[src/rtl/bj_redirect_pkg.sv]
// Shared types and widths for the execute-stage branch/jump redirect unit.
package bj_redirect_pkg;

  typedef enum logic [3:0] {
    BJ_NONE,
    BJ_JAL,
    BJ_JALR,
    BJ_BEQ,
    BJ_BNE,
    BJ_BLT,
    BJ_BGE,
    BJ_BLTU,
    BJ_BGEU
  } bj_op_e;

  typedef enum logic {
    ST_IDLE,
    ST_SHADOW
  } bj_state_e;

  localparam int unsigned XLEN = 32;

  // The shadow counter is sized for the largest legal depth (7).
  // That way every legal SHADOW_DEPTH shares one counter width.
  localparam int unsigned SHADOW_DEPTH_MAX = 7;
  localparam int unsigned SHADOW_CNT_W     = $clog2(SHADOW_DEPTH_MAX + 1);

  // A target is usable only when it is word aligned.
  function automatic logic is_aligned(input logic [XLEN-1:0] tgt);
    return (tgt[1:0] == 2'b00);
  endfunction

endpackage

[src/rtl/bj_redirect_unit_if.sv]
// PC-set channel from the execute stage to fetch: one-cycle en pulse plus target.
interface ZionProcessorComponentLib_PcSetChannelItf;

  logic        en;
  logic [31:0] tgtPc;

  modport out    (output en, output tgtPc);
  modport in     (input  en, input  tgtPc);
  modport master (output en, output tgtPc);
  modport slave  (input  en, input  tgtPc);

endinterface

[src/rtl/bj_redirect_unit_cond_eval.sv]
// Combinational branch condition, target and alignment evaluation.
module bj_cond_eval
  import bj_redirect_pkg::*;
(
  input  bj_op_e          op_i,
  input  logic [XLEN-1:0] pc_i,
  input  logic [XLEN-1:0] imm_i,
  input  logic [XLEN-1:0] rs1_i,
  input  logic [XLEN-1:0] rs2_i,
  output logic            taken_c,
  output logic [XLEN-1:0] target_c,
  output logic            aligned_c
);

  logic            eq;
  logic            lt_s;
  logic            lt_u;
  logic [XLEN-1:0] pc_rel;
  logic [XLEN-1:0] reg_rel;

  // Shared comparators; the carry-out of each add is dropped so targets wrap.
  always_comb begin
    eq      = (rs1_i == rs2_i);
    lt_s    = ($signed(rs1_i) < $signed(rs2_i));
    lt_u    = (rs1_i < rs2_i);
    pc_rel  = XLEN'(pc_i + imm_i);
    reg_rel = XLEN'(rs1_i + imm_i) & ~XLEN'(1);
  end

  // Taken decision and target select per opcode.
  always_comb begin
    taken_c  = 1'b0;
    target_c = pc_rel;
    unique case (op_i)
      BJ_JAL:  taken_c = 1'b1;
      BJ_JALR: begin
        taken_c  = 1'b1;
        target_c = reg_rel;
      end
      BJ_BEQ:  taken_c = eq;
      BJ_BNE:  taken_c = ~eq;
      BJ_BLT:  taken_c = lt_s;
      BJ_BGE:  taken_c = ~lt_s;
      BJ_BLTU: taken_c = lt_u;
      BJ_BGEU: taken_c = ~lt_u;
      default: taken_c = 1'b0;
    endcase
  end

  assign aligned_c = is_aligned(target_c);

endmodule

[src/rtl/bj_redirect_unit.sv]
// Execute-stage branch/jump resolver.
// It drives a registered one-cycle redirect to fetch, then squashes the wrong-path shadow.
module bj_redirect_unit
  import bj_redirect_pkg::*;
#(
  parameter int unsigned     SHADOW_DEPTH = 2,
  parameter logic [XLEN-1:0] RST_CFG      = '0
) (
  input  logic            clk,
  input  logic            rst,
  input  logic            iValid,
  input  logic            iStall,
  input  bj_op_e          iBjOp,
  input  logic [XLEN-1:0] iPc,
  input  logic [XLEN-1:0] iImm,
  input  logic [XLEN-1:0] iRs1,
  input  logic [XLEN-1:0] iRs2,
  ZionProcessorComponentLib_PcSetChannelItf.out oBjBus,
  output logic            oSquash,
  output logic [XLEN-1:0] oLinkData,
  output logic            oMisalign
);

  bj_state_e               state_q, state_d;
  logic [SHADOW_CNT_W-1:0] cnt_q, cnt_d;
  logic                    en_q, en_d;
  logic [XLEN-1:0]         tgt_q, tgt_d;
  logic                    squash_q, squash_d;
  logic                    mis_q, mis_d;

  logic                    resolve;
  logic                    taken;
  logic                    aligned;
  logic [XLEN-1:0]         target;

  bj_cond_eval u_cond_eval (
    .op_i      (iBjOp),
    .pc_i      (iPc),
    .imm_i     (iImm),
    .rs1_i     (iRs1),
    .rs2_i     (iRs2),
    .taken_c   (taken),
    .target_c  (target),
    .aligned_c (aligned)
  );

  // Instructions that arrive in the shadow are wrong-path and never resolve.
  assign resolve = iValid & ~iStall & (state_q == ST_IDLE);

  // Next-state logic: enter the shadow on an aligned taken target.
  // Count the shadow down independent of the stall.
  always_comb begin
    state_d  = state_q;
    cnt_d    = cnt_q;
    en_d     = 1'b0;
    tgt_d    = tgt_q;
    squash_d = 1'b0;
    mis_d    = 1'b0;
    unique case (state_q)
      ST_IDLE: begin
        if (resolve && taken) begin
          if (aligned) begin
            state_d  = ST_SHADOW;
            cnt_d    = SHADOW_CNT_W'(SHADOW_DEPTH);
            en_d     = 1'b1;
            tgt_d    = target;
            squash_d = 1'b1;
          end else begin
            mis_d = 1'b1;
          end
        end
      end
      ST_SHADOW: begin
        cnt_d = cnt_q - SHADOW_CNT_W'(1);
        if (cnt_d == '0) begin
          state_d = ST_IDLE;
        end else begin
          squash_d = 1'b1;
        end
      end
      default: begin
        state_d = ST_IDLE;
        cnt_d   = '0;
      end
    endcase
  end

  // State, shadow counter and output registers; reset aborts any redirect or shadow.
  always_ff @(posedge clk or negedge rst) begin
    if (!rst) begin
      state_q  <= ST_IDLE;
      cnt_q    <= '0;
      en_q     <= 1'b0;
      tgt_q    <= RST_CFG;
      squash_q <= 1'b0;
      mis_q    <= 1'b0;
    end else begin
      state_q  <= state_d;
      cnt_q    <= cnt_d;
      en_q     <= en_d;
      tgt_q    <= tgt_d;
      squash_q <= squash_d;
      mis_q    <= mis_d;
    end
  end

  assign oBjBus.en    = en_q;
  assign oBjBus.tgtPc = tgt_q;
  assign oSquash      = squash_q;
  assign oMisalign    = mis_q;
  assign oLinkData    = XLEN'(iPc + XLEN'(4));

endmodule

[src/flat_wrapper.sv]
// flat-port wrapper written by rule: the top's interface ports become plain ports
module bj_redirect_unit_flat import bj_redirect_pkg::*;
#(
  parameter int unsigned     SHADOW_DEPTH = 2,
  parameter logic [XLEN-1:0] RST_CFG      = '0
)
  (clk, rst, iValid, iStall, iBjOp, iPc, iImm, iRs1, iRs2, oSquash, oLinkData, oMisalign, oBjBus_en, oBjBus_tgtPc);
  ZionProcessorComponentLib_PcSetChannelItf oBjBus_i ();
  input  logic clk;
  input  logic rst;
  input  logic iValid;
  input  logic iStall;
  input  bj_op_e iBjOp;
  input  logic [XLEN-1:0] iPc;
  input  logic [XLEN-1:0] iImm;
  input  logic [XLEN-1:0] iRs1;
  input  logic [XLEN-1:0] iRs2;
  output logic oSquash;
  output logic [XLEN-1:0] oLinkData;
  output logic oMisalign;
  output wire logic [$bits(oBjBus_i.en)-1:0] oBjBus_en;
  output wire logic [$bits(oBjBus_i.tgtPc)-1:0] oBjBus_tgtPc;
  assign oBjBus_en = oBjBus_i.en;
  assign oBjBus_tgtPc = oBjBus_i.tgtPc;
  bj_redirect_unit #(.SHADOW_DEPTH(SHADOW_DEPTH), .RST_CFG(RST_CFG)) u_core (.clk(clk), .rst(rst), .iValid(iValid), .iStall(iStall), .iBjOp(iBjOp), .iPc(iPc), .iImm(iImm), .iRs1(iRs1), .iRs2(iRs2), .oBjBus(oBjBus_i), .oSquash(oSquash), .oLinkData(oLinkData), .oMisalign(oMisalign));
endmodule
[config.mk]
export PLATFORM = ihp-sg13g2
export DESIGN_NAME = bj_redirect_unit_flat
export DESIGN_NICKNAME = d
export VERILOG_FILES = /design/src/rtl/bj_redirect_pkg.sv /design/src/rtl/bj_redirect_unit_if.sv /design/src/rtl/bj_redirect_unit_cond_eval.sv /design/src/rtl/bj_redirect_unit.sv /design/src/flat_wrapper.sv
export SDC_FILE = /design/constraint.sdc
export NUM_CORES = 1
export LEC_CHECK = 0
export ABC_CLOCK_PERIOD_IN_PS = 7200
export BUFFER_PORTS_ARGS = -buffer_cell sg13g2_buf_2
export CORE_ASPECT_RATIO = 1.2
export CORE_MARGIN = 25
export CORE_UTILIZATION = 35
export DETAILED_ROUTE_END_ITERATION = 8
export SYNTH_ARGS = -nofsm -noshare
export SYNTH_HDL_FRONTEND = slang
export SYNTH_HIERARCHICAL = 1
export SYNTH_SLANG_ARGS = --single-unit
[constraint.sdc]
create_clock -name clk -period 7.2 [get_ports clk]
set_clock_uncertainty 0.2 [all_clocks]
set_input_delay 0.72 -clock clk [delete_from_list [all_inputs] [get_ports clk]]
set_output_delay 0.72 -clock clk [all_outputs]
set_load 0.03 [all_outputs]
[ihp-sg13g2_excerpts/config.mk]
# From ihp-sg13g2/config.mk (excerpt)
# A value set with ?= is a default, which the design's own settings replace.
export DONT_USE_CELLS += \
sg13g2_lgcp_1 \
sg13g2_sighold \
sg13g2_slgcp_1 \
sg13g2_dfrbp_2
export IO_PLACER_V ?= Metal2
export IO_PLACER_H ?= Metal3
export CORE_MARGIN ?= 17.5
export PLACE_DENSITY ?= 0.65
export MIN_ROUTING_LAYER    ?= Metal2
export MAX_ROUTING_LAYER    ?= Metal5
[ihp-sg13g2_excerpts/tech.lef]
# From ihp-sg13g2/lef/sg13g2_tech.lef (excerpt)
LAYER Metal1
  TYPE ROUTING ;
  DIRECTION HORIZONTAL ;
  PITCH 0.42 ;
  WIDTH 0.16 ;
END Metal1
LAYER Metal2
  TYPE ROUTING ;
  DIRECTION VERTICAL ;
  PITCH 0.48 ;
  WIDTH 0.20 ;
END Metal2
LAYER Metal3
  TYPE ROUTING ;
  DIRECTION HORIZONTAL ;
  PITCH 0.42 ;
  WIDTH 0.20 ;
END Metal3
LAYER Metal4
  TYPE ROUTING ;
  DIRECTION VERTICAL ;
  PITCH 0.48 ;
  WIDTH 0.20 ;
END Metal4
LAYER Metal5
  TYPE ROUTING ;
  DIRECTION HORIZONTAL ;
  PITCH 0.42 ;
  WIDTH 0.20 ;
END Metal5
# From ihp-sg13g2/lef/sg13g2_stdcell.lef (excerpt)
SITE CoreSite
  CLASS CORE ;
  SIZE 0.48 BY 3.78 ;
END CoreSite
[ihp-sg13g2_excerpts/setRC.tcl]
# From ihp-sg13g2/setRC.tcl (excerpt)
# Resistance in kohm and capacitance in pF, per um of wire. Final timing uses extracted values instead.
set_layer_rc -layer Metal2 -resistance 2.53519E-03 -capacitance 1.69121E-04
set_layer_rc -layer Metal3 -resistance 1.54329E-03 -capacitance 1.82832E-04
set_layer_rc -layer Metal4 -resistance 6.31424E-04 -capacitance 1.66454E-04
set_layer_rc -layer Metal5 -resistance 6.84051E-04 -capacitance 8.57431E-05
set_wire_rc -signal -resistance 2.07259E-03 -capacitance 1.73072E-04
set_wire_rc -clock -resistance 2.48603E-03 -capacitance 1.44812E-04
[ihp-sg13g2_excerpts/cells.lib]
/* Excerpt of the cell library that the flow read, with its values unchanged. It holds, for a
   selection of cell families, the type with the most total area after synthesis (run 1). It also
   covers part of the worst setup path after layout (run 1). Delay tables are given for some arcs of
   that path, cut to the rows and columns near its slews and loads. Where several tables fit an
   arc's edges, the slowest sets its delay; tables that set no delay on this path are left out.
   Other cells, attributes and tables are omitted. */
/* ihp-sg13g2/lib/sg13g2_stdcell_typ_1p20V_25C.lib */
library (sg13g2_stdcell_typ_1p20V_25C) {
  delay_model : table_lookup;
  capacitive_load_unit (1,pf);
  leakage_power_unit : "1pW";
  time_unit : "1ns";
  voltage_unit : "1V";
  nom_temperature : 25;
  nom_voltage : 1.2;
  operating_conditions (sg13g2_stdcell_typ_1p20V_25C) {
    process : 1;
    temperature : 25;
    voltage : 1.2;
  }
  lu_table_template (TIMING_DELAY_7x7ds1) {
    variable_1 : input_net_transition;
    variable_2 : total_output_net_capacitance;
  }
  cell (sg13g2_a21oi_1) {
    area : 9.072;
    cell_leakage_power : 114.477;
    pin (Y) {
      direction : "output";
      function : "!((A1*A2)+B1)";
      max_capacitance : 0.3;
    }
    pin (A1) {
      direction : "input";
      capacitance : 0.00301392;
    }
    pin (A2) {
      direction : "input";
      capacitance : 0.00304949;
    }
    pin (B1) {
      direction : "input";
      capacitance : 0.00287829;
    }
  }
  cell (sg13g2_a221oi_1) {
    area : 14.5152;
    pin (Y) {
      direction : "output";
      function : "!((A1*A2)+(B1*B2)+C1)";
      max_capacitance : 0.3;
      timing () {
        related_pin : "A2";
        timing_sense : negative_unate;
        timing_type : combinational;
        when : "(A1 * B1 * !B2 * !C1)";
        cell_rise (TIMING_DELAY_7x7ds1) {
          index_1 ("0.0966, 0.174, 0.3294");
          index_2 ("0.001, 0.0234");
          values ( \
            "0.148888, 0.349803", \
            "0.16945, 0.373222", \
            "0.200227, 0.415539" \
          );
        }
      }
    }
    pin (A1) {
      direction : "input";
      capacitance : 0.00296655;
    }
    pin (A2) {
      direction : "input";
      capacitance : 0.00300247;
    }
    pin (B1) {
      direction : "input";
      capacitance : 0.00292453;
    }
    pin (B2) {
      direction : "input";
      capacitance : 0.00302059;
    }
    pin (C1) {
      direction : "input";
      capacitance : 0.0028559;
    }
  }
  cell (sg13g2_buf_2) {
    area : 9.072;
    pin (X) {
      direction : "output";
      function : "A";
      max_capacitance : 0.6;
      timing () {
        related_pin : "A";
        timing_sense : positive_unate;
        timing_type : combinational;
        cell_fall (TIMING_DELAY_7x7ds1) {
          index_1 ("0.0186, 0.0966");
          index_2 ("0.001, 0.0468");
          values ( \
            "0.0610477, 0.122568", \
            "0.0973287, 0.160149" \
          );
        }
      }
    }
    pin (A) {
      direction : "input";
      capacitance : 0.00261926;
    }
  }
  cell (sg13g2_dfrbpq_1) {
    area : 48.9888;
    cell_leakage_power : 510.516;
    pin (Q) {
      direction : "output";
      function : "IQ";
      max_capacitance : 0.3;
    }
    pin (CLK) {
      direction : "input";
      capacitance : 0.00276968;
    }
    pin (D) {
      direction : "input";
      capacitance : 0.00141962;
    }
    pin (RESET_B) {
      direction : "input";
      capacitance : 0.00508666;
    }
    ff (IQ,IQN) {
      clear : "RESET_B'";
      clocked_on : "CLK";
      next_state : "D";
    }
  }
  cell (sg13g2_mux2_1) {
    area : 18.144;
    pin (X) {
      direction : "output";
      function : "(!S*A0)+(S*A1)";
      max_capacitance : 0.3;
      timing () {
        related_pin : "S";
        timing_sense : negative_unate;
        timing_type : combinational;
        when : "(A0 * !A1)";
        cell_rise (TIMING_DELAY_7x7ds1) {
          index_1 ("0.0966, 0.174, 0.3294");
          index_2 ("0.001, 0.0234");
          values ( \
            "0.148863, 0.218209", \
            "0.169573, 0.238893", \
            "0.198968, 0.268352" \
          );
        }
      }
    }
    pin (A0) {
      direction : "input";
      capacitance : 0.00278055;
    }
    pin (A1) {
      direction : "input";
      capacitance : 0.00288461;
    }
    pin (S) {
      direction : "input";
      capacitance : 0.00505031;
    }
  }
  cell (sg13g2_nand3b_1) {
    area : 12.7008;
    pin (Y) {
      direction : "output";
      function : "!(!A_N*B*C)";
      max_capacitance : 0.3;
      timing () {
        related_pin : "A_N";
        timing_sense : positive_unate;
        timing_type : combinational;
        cell_rise (TIMING_DELAY_7x7ds1) {
          index_1 ("0.0186, 0.0966, 0.174");
          index_2 ("0.001, 0.0234");
          values ( \
            "0.0549079, 0.1195", \
            "0.088347, 0.153572", \
            "0.109583, 0.17525" \
          );
        }
      }
    }
    pin (A_N) {
      direction : "input";
      capacitance : 0.00222256;
    }
    pin (B) {
      direction : "input";
      capacitance : 0.00297309;
    }
    pin (C) {
      direction : "input";
      capacitance : 0.00298984;
    }
  }
  cell (sg13g2_nor2_1) {
    area : 7.2576;
    cell_leakage_power : 82.9235;
    pin (Y) {
      direction : "output";
      function : "!(A+B)";
      max_capacitance : 0.3;
    }
    pin (A) {
      direction : "input";
      capacitance : 0.00304068;
    }
    pin (B) {
      direction : "input";
      capacitance : 0.00291906;
    }
  }
  cell (sg13g2_nor2b_1) {
    area : 9.072;
    pin (Y) {
      direction : "output";
      function : "!(A+!B_N)";
      max_capacitance : 0.3;
      timing () {
        related_pin : "B_N";
        timing_sense : positive_unate;
        timing_type : combinational;
        cell_rise (TIMING_DELAY_7x7ds1) {
          index_1 ("0.0186, 0.0966");
          index_2 ("0.001, 0.0234, 0.039");
          values ( \
            "0.0718906, 0.203199, 0.292994", \
            "0.105429, 0.236985, 0.327056" \
          );
        }
      }
    }
    pin (A) {
      direction : "input";
      capacitance : 0.00292348;
    }
    pin (B_N) {
      direction : "input";
      capacitance : 0.00226593;
    }
  }
  cell (sg13g2_o21ai_1) {
    area : 9.072;
    cell_leakage_power : 126.64;
    pin (Y) {
      direction : "output";
      function : "!((A1+A2)*B1)";
      max_capacitance : 0.3;
      timing () {
        related_pin : "A2";
        timing_sense : negative_unate;
        timing_type : combinational;
        cell_rise (TIMING_DELAY_7x7ds1) {
          index_1 ("0.0186, 0.0966");
          index_2 ("0.001, 0.0234");
          values ( \
            "0.0584838, 0.216364", \
            "0.0878974, 0.251992" \
          );
        }
      }
    }
    pin (A1) {
      direction : "input";
      capacitance : 0.00337155;
    }
    pin (A2) {
      direction : "input";
      capacitance : 0.0033406;
    }
    pin (B1) {
      direction : "input";
      capacitance : 0.00320963;
    }
  }
  cell (sg13g2_xnor2_1) {
    area : 14.5152;
    cell_leakage_power : 194.767;
    pin (Y) {
      direction : "output";
      function : "!(A^B)";
      max_capacitance : 0.3;
    }
    pin (A) {
      direction : "input";
      capacitance : 0.00562179;
    }
    pin (B) {
      direction : "input";
      capacitance : 0.00508831;
    }
  }
}
# Word-level counts from Yosys, hierarchy flattened
# Index checks and enable logic that the tools add are counted.
# W data, S select, Z words.
[totals]
ff_bits = 38
input_bits = 136
output_inout_bits = 67
wordCells = 48
[op_classes]
add_sub_neg = 4
n_lt_le_gt_ge = 2
n_eq_ne = 11
n_mux = 13
bitwise = 7
n_reduce_logical = 6
[op_table]
columns = ["cell", "n"]
rows = [
  ["$add A32 B32 Y32", 2],
  ["$lt A32 B32 Y1", 2],
  ["$add A32 B3 Y32 const B", 1],
  ["$eq A32 B32 Y1", 1],
  ["$mux W32", 1],
  ["$eq A4 B3 Y1 const B", 4],
  ["$eq A4 B2 Y1 const B", 2],
  ["$mux W1", 7],
  ["$pmux W1 S7", 1],
  ["$mux W3", 2],
  ["$pmux W3 S2", 1],
  ["$not A1 Y1", 5],
  ["$eq A4 B1 Y1 const B", 1],
  ["$eq A4 B4 Y1 const B", 1],
  ["$logic_not A3 Y1", 1],
  ["$reduce_and A3 Y1", 1],
  ["$sub A3 B1 Y3 const B", 1],
  ["$and A1 B1 Y1", 2],
  ["$logic_not A2 Y1", 1],
  ["$ne A2 B1 Y1 const B", 1],
  ["$ne A2 B2 Y1 const B", 1],
  ["$pmux W1 S2", 1],
  ["$reduce_and A2 Y1", 1],
  ["$reduce_or A2 Y1", 1],
  ["$logic_and A1 B1 Y1", 1],
]

# Depth between registers and ports, before layout
# Gate-level depths: netlist (run 1).
[logic_depth]
depth_word = 6
ltp_mapped = 23
depth_no_buf = 20

# Hierarchy
# The synthesis (run 1) kept the hierarchy.
[modules_own_cells]
columns = ["module", "n_inst", "cells_each", "area_per_inst_um2", "seq_area_each_um2"]
rows = [
  ["bj_cond_eval", 1, 810, 7966.6, 0.0],
  ["bj_redirect_unit", 1, 179, 3610.7, 1861.6],
]

# Worst setup path after synthesis (run 1)
# OpenSTA, ideal clock, no wires.
[synth_path]
path_kind = "input to register"
startpoint = "input iRs1[8]"
endpoint = "register u_core.tgt_q[25], in the netlist u_core/oBjBus.tgtPc[25]"
setup_ns = 0.119
arrival_ns = 3.106
required_ns = 6.881
path_slack_ns = 3.774
stages = 22
path_buffers = 3
path_cell_list = "buf_1 > nand2b_1 > a21oi_1 > o21ai_1 > a21oi_1 > o21ai_1 > a21o_1 > nand2_1 > a221oi_1 > nand2_1 > a221oi_1 > o21ai_1 > a221oi_1 > or3_1 > a21oi_1 > nor4_1 > nand3b_1 > nor2b_1 > nand4_1 > buf_2 > buf_1 > mux2_1"
[synth_via]
elab_chain_cells = 5
elab_cells_between_ends = 11
cone_classes = "1 x add/sub; 2 x order compare; 1 x eq/ne; 2 x mux; 3 x bitwise; 2 x reduce/logical"
[synth_rtl]
columns = ["element", "line", "source"]
rows = [
  ["start: declaration", "flat_wrapper.sv:16", "input logic [XLEN-1:0] iRs1;"],
  ["$lt A32 B32 Y1, or another cell as far along", "bj_redirect_unit_cond_eval.sv:24", "lt_s = ($signed(rs1_i) < $signed(rs2_i));"],
  ["$not A1 Y1 (on tied branches)", "bj_redirect_unit_cond_eval.sv:43, bj_redirect_unit_cond_eval.sv:41, bj_redirect_unit_cond_eval.sv:45", ""],
  ["$pmux W1 S7 *", "bj_redirect_unit_cond_eval.sv:34", "unique case (op_i)"],
  ["named net u_core.taken", "bj_redirect_unit.sv:32", "logic taken;"],
  ["$logic_and A1 B1 Y1 *", "bj_redirect_unit.sv:61", "if (resolve && taken) begin"],
  ["$reduce_and A3 Y1 (no source line) *", "--", ""],
  ["end signal: assignment", "bj_redirect_unit.sv:101", "tgt_q <= tgt_d;"],
  ["end: declaration", "bj_redirect_unit.sv:27", "logic [XLEN-1:0] tgt_q, tgt_d;"],
]
# Mark *: on every way through the listed nets, which the timed path passes. The rest lies on a longest branch.
# A chain may end at the register's enable or synchronous reset.

# Final worst setup path (run 1)
[layout_path]
startpoint = "input iRs1[8]"
endpoint = "register u_core.tgt_q[14], in the netlist u_core/oBjBus.tgtPc[14]"
# Same word-level chain as after synthesis.

# Cells and area after synthesis (run 1), for the excerpt's cell types
[synth_cells_by_type]
columns = ["cell", "n", "area_um2"]
rows = [
  ["dfrbpq_1", 38, 1861.6],
  ["xnor2_1", 100, 1451.5],
  ["o21ai_1", 95, 861.8],
  ["a21oi_1", 78, 707.6],
  ["nor2_1", 95, 689.5],
  ["mux2_1", 36, 653.2],
  ["a221oi_1", 22, 319.3],
  ["nor2b_1", 18, 163.3],
  ["nand3b_1", 10, 127.0],
  ["buf_2", 4, 36.3],
  ["other types (26)", 493, 4706.1],
  ["all cells", 989, 11577.3],
]

# Slew, load and delay along the final worst setup path (run 1)
# With extracted wires. A load is pins plus wire; the timer also models wire resistance, so a delay can differ from the table's value at that load.
[layout_launch]
path_kind = "input to register"
port_arrival_ns = 0.7200
[layout_path_arcs]
columns = ["cell", "pins", "edge_in_out", "input_wire_delay_ns", "input_transition_ns", "fanout", "load_pF", "cell_delay_ns"]
rows = [
  ["buf_2", "A->X", "fall->fall", 0.0000, 0.0001, 6, 0.0310, 0.0922],
  ["nand2b_1", "B->Y", "fall->rise", 0.0003, 0.0588, 2, 0.0095, 0.0674],
  ["a21oi_1", "A2->Y", "rise->fall", 0.0001, 0.0575, 1, 0.0049, 0.0752],
  ["o21ai_1", "A2->Y", "fall->rise", 0.0000, 0.0509, 2, 0.0083, 0.1227],
  ["a21oi_1", "A2->Y", "rise->fall", 0.0001, 0.1161, 1, 0.0040, 0.0917],
  ["o21ai_1", "A2->Y", "fall->rise", 0.0000, 0.0533, 1, 0.0040, 0.0934],
  ["a21o_1", "A2->X", "rise->rise", 0.0000, 0.0794, 2, 0.0089, 0.1356],
  ["nand2_1", "B->Y", "rise->fall", 0.0001, 0.0499, 1, 0.0048, 0.0616],
  ["a221oi_1", "B1->Y", "fall->rise", 0.0000, 0.0416, 2, 0.0124, 0.2056],
  ["nand2_1", "B->Y", "rise->fall", 0.0002, 0.2140, 2, 0.0073, 0.1153],
  ["a221oi_1", "B2->Y", "fall->rise", 0.0001, 0.0736, 1, 0.0056, 0.1694],
  ["o21ai_1", "A2->Y", "rise->fall", 0.0001, 0.1385, 2, 0.0132, 0.1321],
  ["a221oi_1", "A2->Y", "fall->rise", 0.0003, 0.1099, 1, 0.0035, 0.1750],
  ["or3_1", "A->X", "rise->rise", 0.0000, 0.1149, 2, 0.0078, 0.1327],
  ["a21oi_1", "B1->Y", "rise->fall", 0.0000, 0.0441, 1, 0.0049, 0.0397],
  ["nor4_1", "B->Y", "fall->rise", 0.0000, 0.0513, 1, 0.0029, 0.1445],
  ["nand3b_1", "A_N->Y", "rise->rise", 0.0000, 0.1140, 1, 0.0042, 0.1024],
  ["nor2b_1", "B_N->Y", "rise->rise", 0.0000, 0.0462, 2, 0.0078, 0.1235],
  ["nand4_1", "D->Y", "rise->fall", 0.0000, 0.0832, 7, 0.0350, 0.3760],
  ["buf_1", "A->X", "fall->fall", 0.0003, 0.4006, 7, 0.0488, 0.2609],
  ["buf_1", "A->X", "fall->fall", 0.0008, 0.1579, 8, 0.0540, 0.2265],
  ["mux2_1", "S->X", "fall->rise", 0.0017, 0.1719, 1, 0.0025, 0.1735],
]
[layout_capture]
arrival_ns = 3.8414
required_ns = 7.0557
path_slack_ns = 3.2143

==> results of run 1 <==
registers in the layout, summed over array words and instances (netlist names):
signal,cells
u_core/oBjBus.tgtPc,32
u_core/cnt_q,3
u_core/oBjBus.en,1
u_core/oMisalign,1
u_core/oSquash,1
kinds of logic (layout without fill, tap and decap cells):
family          after synthesis  in the layout
mux                          36             36
compound gates              222            222
buf+inv                     145            320
xor+xnor                    139            139
simple gates                409            409
flops                        38             38
worst register-to-register path: stages, from the launching register on:
cell and delay [ps]:
dfrbpq_1 180, nor2b_1 80, nand4_1 380, buf_1 260, buf_1 230, mux2_1 180
cell usage in the layout, fill, tap and decap left out, types with 38 or more instances in the layout:
| cell | instances |
|---|---|
| buf_2 | 202 |
| xnor2_1 | 100 |
| nor2_1 | 95 |
| o21ai_1 | 95 |
| nand2_1 | 85 |
| a21oi_1 | 78 |
| inv_1 | 66 |
| buf_1 | 41 |
| xor2_1 | 39 |
| dfrbpq_1 | 38 |
power breakdown:
part | internal [W] | switching, W
Clock | 0.0000926 | 0.0000597
Sequential | 0.000418 | 0.0000351
Combinational | 0.000201 | 0.000281
layout make-up:
class	instances	area (µm²)	area share (%)
inverters	66	363	2.76
clock inverters	2	10.9	0.0828
clock buffers	9	212	1.61
repair buffers	243	2130	16.2
flip-flops and latches	38	1860	14.2
multi-input cells	806	8570	65.2
final timing paths:
kind	start	to	slack, ps	cells past startpoint
min reg2reg	u_core/cnt_q[1]$_DFFE_PN0P_	u_core/cnt_q[1]$_DFFE_PN0P_	110	1
min	u_core/cnt_q[1]$_DFFE_PN0P_	u_core/cnt_q[1]$_DFFE_PN0P_	110	1
max in group asynchronous	rst	u_core/oBjBus.tgtPc[1]$_DFFE_PN0P_	5450	4
min in group asynchronous	rst	u_core/oBjBus.tgtPc[13]$_DFFE_PN0P_	570	1
max reg2reg	u_core/oSquash$_DFF_PN0_	u_core/oBjBus.tgtPc[14]$_DFFE_PN0P_	5580	5
max	iRs1[8]	u_core/oBjBus.tgtPc[14]$_DFFE_PN0P_	3210	22
metrics by stage:
step	utilization [%]	cell area, µm²	hold slack, ps	setup WS [ps]
6_report	40.5	13100	113	3210
5_1_grt	40.5	13100	123	2890
4_1_cts	40.5	13100	120	3210
3_5_place_dp	39.8	12900	106	3010
3_3_place_gp	39.8	12900	105	3070
2_1_floorplan	-	11600	84.3	3770
per-layer routing:
metal,vias up,wire [µm],global-route usage (%)
Metal5,-,0,0
Metal4,0,802,0
Metal2,3244,17700,20.2
Metal1,3742,-,-
Metal3,139,14500,12.5
==> flow_metrics.py, run 1 <==
metrics = {
    "logic_synthesis": {
        "yosys_warnings": 5,
        "ys_ff_latch": 38,
        "muxShareOfSynthArea_pct": 5.64,
        "synth_cells": 989,
        "ys_seq_area_share_pct": 16.1,
        "syn-num-nets": 1125,
        "ys_top_cells_by_area": "dfrbpq_1 (16%), xnor2_1 (13%), o21ai_1 (7.4%)",
        "syn-cell-area_um2": 11600,
        "synth_comb_area_leader": "simple AND/OR/NAND/NOR gates",
        "yosys-top-cells-count": "xnor2_1 (100), nor2_1 (95), o21ai_1 (95), nand2_1 (85), a21oi_1 (78)",
        "yosys.area_share.simple_pct": 31.8,
        "synth_ff_type": "dfrbpq_1",
        "yosysMostFrequentCell": "xnor2_1",
        "yosys.area.top_type": "dfrbpq_1",
        "synth_cell_types": 36,
        "synth_xor_area_share_pct": 17.4,
        "yosysTopAreaCellShare_pct": 16.1,
        "avgSynthCellArea_um2": 11.7,
        "synth-compound-area-share_pct": 19.1,
    },
    "critical_path": {
        "crit_type": "primary input to register",
        "arrival_ps": 3840,
        "worst_ep_required_time_ps": 7060,
        "critPathMaxStageDelay_ps": 380,
        "path_max_fanout": 8,
        "cp.buffers_inverters": 3,
        "path_cells": "buf_2, nand2b_1, a21oi_1, o21ai_1, a21oi_1, o21ai_1, a21o_1, nand2_1, a221oi_1, nand2_1, a221oi_1, o21ai_1, a221oi_1, or3_1, a21oi_1, nor4_1, nand3b_1, nor2b_1, nand4_1, buf_1, buf_1, mux2_1",
        "cp-end-kind": "register",
        "start_kind": "primary input",
        "crit_slowest_cell": "nand4_1",
        "crit_family": "compound AO/OA/AOI/OAI gates",
    },
    "routing": {
        "wl_per_cell_um": 28.4,
        "dr.pass1.iters": 5,
        "routed_wl_um": 33100,
        "ant_nets": 0,
        "drc": 0,
        "via_per_inst": 6.12,
        "first_iter_violations": 571,
        "vias": 7125,
    },
    "grt": {
        "grt_max_degree": 9,
        "antenna_found_initial": 0,
        "grt_remaining_overflow": 0,
        "grt_usage_pct": 7.96,
        "grt_pass1_wl_um": 48900,
        "grt_pass1_vias": 7074,
    },
    "floorplanning": {
        "die_h_um": 249,
        "core.rowCount": 52,
        "n_tap_cell": 0,
        "initial_core_util_pct": 35.7,
        "die_area_um2": 53800,
        "die_x_um": 216,
        "io_pins": 203,
        "core_area_um2": 32500,
    },
    "clocking": {
        "clk_pin_slew_worst_paths_ps": 30,
        "clkLatencyLatePin_ps": 170,
        "cts_resized": 0,
        "cts_made_buffers": 9,
        "clock-root-buffer": "buf_8",
        "htreeDepth": 3,
        "cts_buffer_depth": 2,
        "postCtsSetupRepairBufs": 0,
        "clock-sinks": 38,
        "cts_hold_buffers": 0,
        "cts_tree": "done",
    },
    "power": {
        "p_per_area_nw_per_um2": 82.8,
        "leakagePower_nw": 1250,
        "ir_drop_mv": 1.83,
        "power_w": 0.00109,
    },
    "timing": {
        "period_share_pct": 55.4,
        "tightest_slew_ps": 433,
        "slew_violations": 0,
        "hold_viol_final": 0,
        "rsz0062_at_grt": "false",
        "drv_fanout": 0,
        "relSlewSlack_pct": 82.7,
        "fmax_mhz": 251,
        "finalSetupTns_ps": 0,
        "finalSetupViolations": 0,
        "layout_min_cycle_time_ps": 3990,
    },
    "run": {
        "cap_violations": 0,
    },
    "placement": {
        "dp.cells": 1153,
        "portBuffers": 202,
        "dpl.hpwl_um": 29100,
        "gp_congestion": 0.561,
    },
    "finish": {
        "fin_cells": 1164,
        "nets": 1300,
        "n_fill_cell": 2157,
        "area_delta_synth_final_pct": 13.5,
        "drive_above_1_share_pct": 19.5,
        "diodes": 0,
    },
    "outcome": {
        "outcome": "finished clean",
    },
    "worst_hold_path": {
        "worstHoldPathType": "register to register",
    },
}
Power figures use the tool's default switching activity.
==> run 2: changes to the inputs <==
--- a/config.mk
+++ b/config.mk
@@ -5,7 +5,7 @@
 export SDC_FILE = /design/constraint.sdc
 export NUM_CORES = 1
 export LEC_CHECK = 0
-export ABC_CLOCK_PERIOD_IN_PS = 7200
+export ABC_CLOCK_PERIOD_IN_PS = 3800
 export BUFFER_PORTS_ARGS = -buffer_cell sg13g2_buf_2
 export CORE_ASPECT_RATIO = 1.2
 export CORE_MARGIN = 25
==> constraint.sdc (replaced) <==
create_clock -name clk -period 3.8 [get_ports clk]
set_clock_uncertainty 0.2 [all_clocks]
set_input_delay 0.38 -clock clk [delete_from_list [all_inputs] [get_ports clk]]
set_output_delay 0.38 -clock clk [all_outputs]
set_load 0.03 [all_outputs]
==> run 2 against run 1 <==
Net effect: sequential share of layout area is essentially flat; register-to-register slack got worse by 3100 ps; critical path depth stayed put; clock power grew 95%; die area unchanged; setup slack got worse by 2800 ps; largest power group unchanged; highest routed layer unchanged.
==> flow_metrics.py, run 2 (synthesis gave the netlist of run 1 again) <==
metrics = {
    "clocking": {
        "cts_buffer_depth": 2,
        "clk_pin_slew_worst_paths_ps": 30,
        "clock-root-buffer": "buf_8",
        "cts_made_buffers": 9,
        "cts_resized": 0,
        "cts_tree": "done",
        "postCtsSetupRepairBufs": 0,
        "clkLatencyLatePin_ps": 170,
        "cts_hold_buffers": 0,
        "htreeDepth": 3,
        "clock-sinks": 38,
    },
    "routing": {
        "drc": 0,
        "first_iter_violations": 444,
        "vias": 7224,
        "routed_wl_um": 33900,
        "ant_nets": 0,
        "dr.pass1.iters": 5,
        "wl_per_cell_um": 29.0,
        "via_per_inst": 6.18,
    },
    "placement": {
        "dp.cells": 1157,
        "gp_congestion": 0.550,
        "dpl.hpwl_um": 29400,
        "portBuffers": 202,
    },
    "critical_path": {
        "crit_slowest_cell": "a221oi_1",
        "worst_ep_required_time_ps": 3660,
        "start_kind": "primary input",
        "cp-end-kind": "register",
        "arrival_ps": 3260,
        "crit_type": "primary input to register",
        "critPathMaxStageDelay_ps": 230,
        "path_cells": "buf_2, nand2b_1, a21oi_1, o21ai_1, a21oi_1, o21ai_1, a21o_1, nand2_1, a221oi_1, nand2_1, a221oi_1, o21ai_1, a221oi_1, or3_1, a21oi_1, nor4_1, nand3b_1, nor2b_1, nand4_1, buf_2, buf_1, mux2_1",
        "path_max_fanout": 8,
    },
    "power": {
        "ir_drop_mv": 3.84,
        "leakagePower_nw": 1240,
        "p_per_area_nw_per_um2": 158,
        "pwr-share-comb_pct": 44.2,
        "clkPwrFrac_pct": 14.4,
        "intPower_w": 0.00135,
        "p_sw_share_pct": 35.0,
        "p_seq_share_pct": 41.4,
        "p_sw_w": 0.000726,
    },
    "grt": {
        "grt_pass1_vias": 7075,
        "grt_usage_pct": 8.21,
        "antenna_found_initial": 0,
        "grt_remaining_overflow": 0,
        "grt_max_degree": 9,
        "grt_pass1_wl_um": 50300,
    },
    "timing": {
        "drv_fanout": 0,
        "slew_violations": 0,
        "fmax_mhz": 294,
        "period_share_pct": 89.5,
        "layout_min_cycle_time_ps": 3400,
        "tightest_slew_ps": 691,
        "finalSetupViolations": 0,
        "finalSetupTns_ps": 0,
        "hold_viol_final": 0,
        "rsz0062_at_grt": "false",
        "relSlewSlack_pct": 72.4,
    },
    "finish": {
        "fin_cells": 1168,
        "final_common_cell": "buf_2",
        "nets": 1304,
        "utilization_pct": 40.6,
        "drive_above_1_share_pct": 19.5,
        "area_delta_synth_final_pct": 13.8,
        "n_fill_cell": 2228,
        "diodes": 0,
        "final_cell_mix": "buf_2 (203), xnor2_1 (100), nor2_1 (95), o21ai_1 (95), nand2_1 (85)",
        "largest_reg_flops": 32,
    },
    "floorplanning": {
        "io_pins": 203,
        "core.rowCount": 52,
        "initial_core_util_pct": 35.7,
        "core_area_um2": 32500,
        "n_tap_cell": 0,
        "die_x_um": 216,
        "die_h_um": 249,
        "die_area_um2": 53800,
    },
    "worst_hold_path": {
        "worstHoldPathType": "register to register",
    },
    "run": {
        "cap_violations": 0,
    },
    "outcome": {
        "outcome": "finished clean",
    },
}
run 2: cell count changes in the layout (fill, tap and decap cells not counted), sizes merged:
cell	delta
buf	+4
run 2: critical path: cells and delay by family:
| family | cells | cell delay, ps |
|---|---|---|
| AND/OR/NAND/NOR | 8 | 930 |
| AO/OA/AOI/OAI | 10 | 1300 |
| buffers and inverters | 3 | 480 |
| multiplexers | 1 | 180 |
run 2: area by class of cell:
class / instances / area (µm²) / area share [%]
Sequential cell: 38 / 1860 / 14.1
Inverter: 66 / 363 / 2.75
Multi-Input combinational cell: 806 / 8570 / 65.0
Clock buffer: 9 / 212 / 1.61
Timing Repair Buffer: 247 / 2160 / 16.4
Clock inverter: 2 / 10.9 / 0.0826
run 2: power by group through the flow:
stage               Clock (W)  Sequential (W)  Combinational (W)
CTS                  0.000305        0.000863           0.000929
global route         0.000321        0.000877            0.00101
floorplan                   0        0.000999           0.000461
global placement            0        0.000863           0.000922
finish               0.000298        0.000859           0.000918
detailed placement          0        0.000865           0.000928
run 2: final timing paths:
path,slack (ps),end,from,cells past startpoint
setup / recovery,400,u_core/oBjBus.tgtPc[10]$_DFFE_PN0P_,iRs1[8],22
hold / removal,110,u_core/cnt_q[1]$_DFFE_PN0P_,u_core/cnt_q[1]$_DFFE_PN0P_,1
setup reg to reg,2520,u_core/oBjBus.tgtPc[10]$_DFFE_PN0P_,u_core/oSquash$_DFF_PN0_,5
hold reg to reg,110,u_core/cnt_q[1]$_DFFE_PN0P_,u_core/cnt_q[1]$_DFFE_PN0P_,1
max in group asynchronous,2360,u_core/oBjBus.tgtPc[26]$_DFFE_PN0P_,rst,4
min in group asynchronous,280,u_core/oBjBus.tgtPc[15]$_DFFE_PN0P_,rst,1
run 2: layer usage:
metal	GRT usage [%]	vias to the layer above	routed length, µm
Metal3	12.7	159	14800
Metal1	-	3755	-
Metal2	20.8	3310	18100
Metal4	0.287	0	961
Metal5	0	-	0
run 2: per-stage QoR:
| stage | hold WS (ps) | setup WS [ps] | instance area [µm²] | power (W) |
|---|---|---|---|---|
| floorplan | 84.3 | 714 | 11600 | 0.00146 |
| global placement | 108 | 201 | 13000 | 0.00179 |
| detailed placement | 109 | 187 | 13000 | 0.00179 |
| CTS | 116 | 377 | 13200 | 0.00210 |
| global route | 122 | 21.0 | 13200 | 0.00220 |
| finish | 112 | 400 | 13200 | 0.00208 |
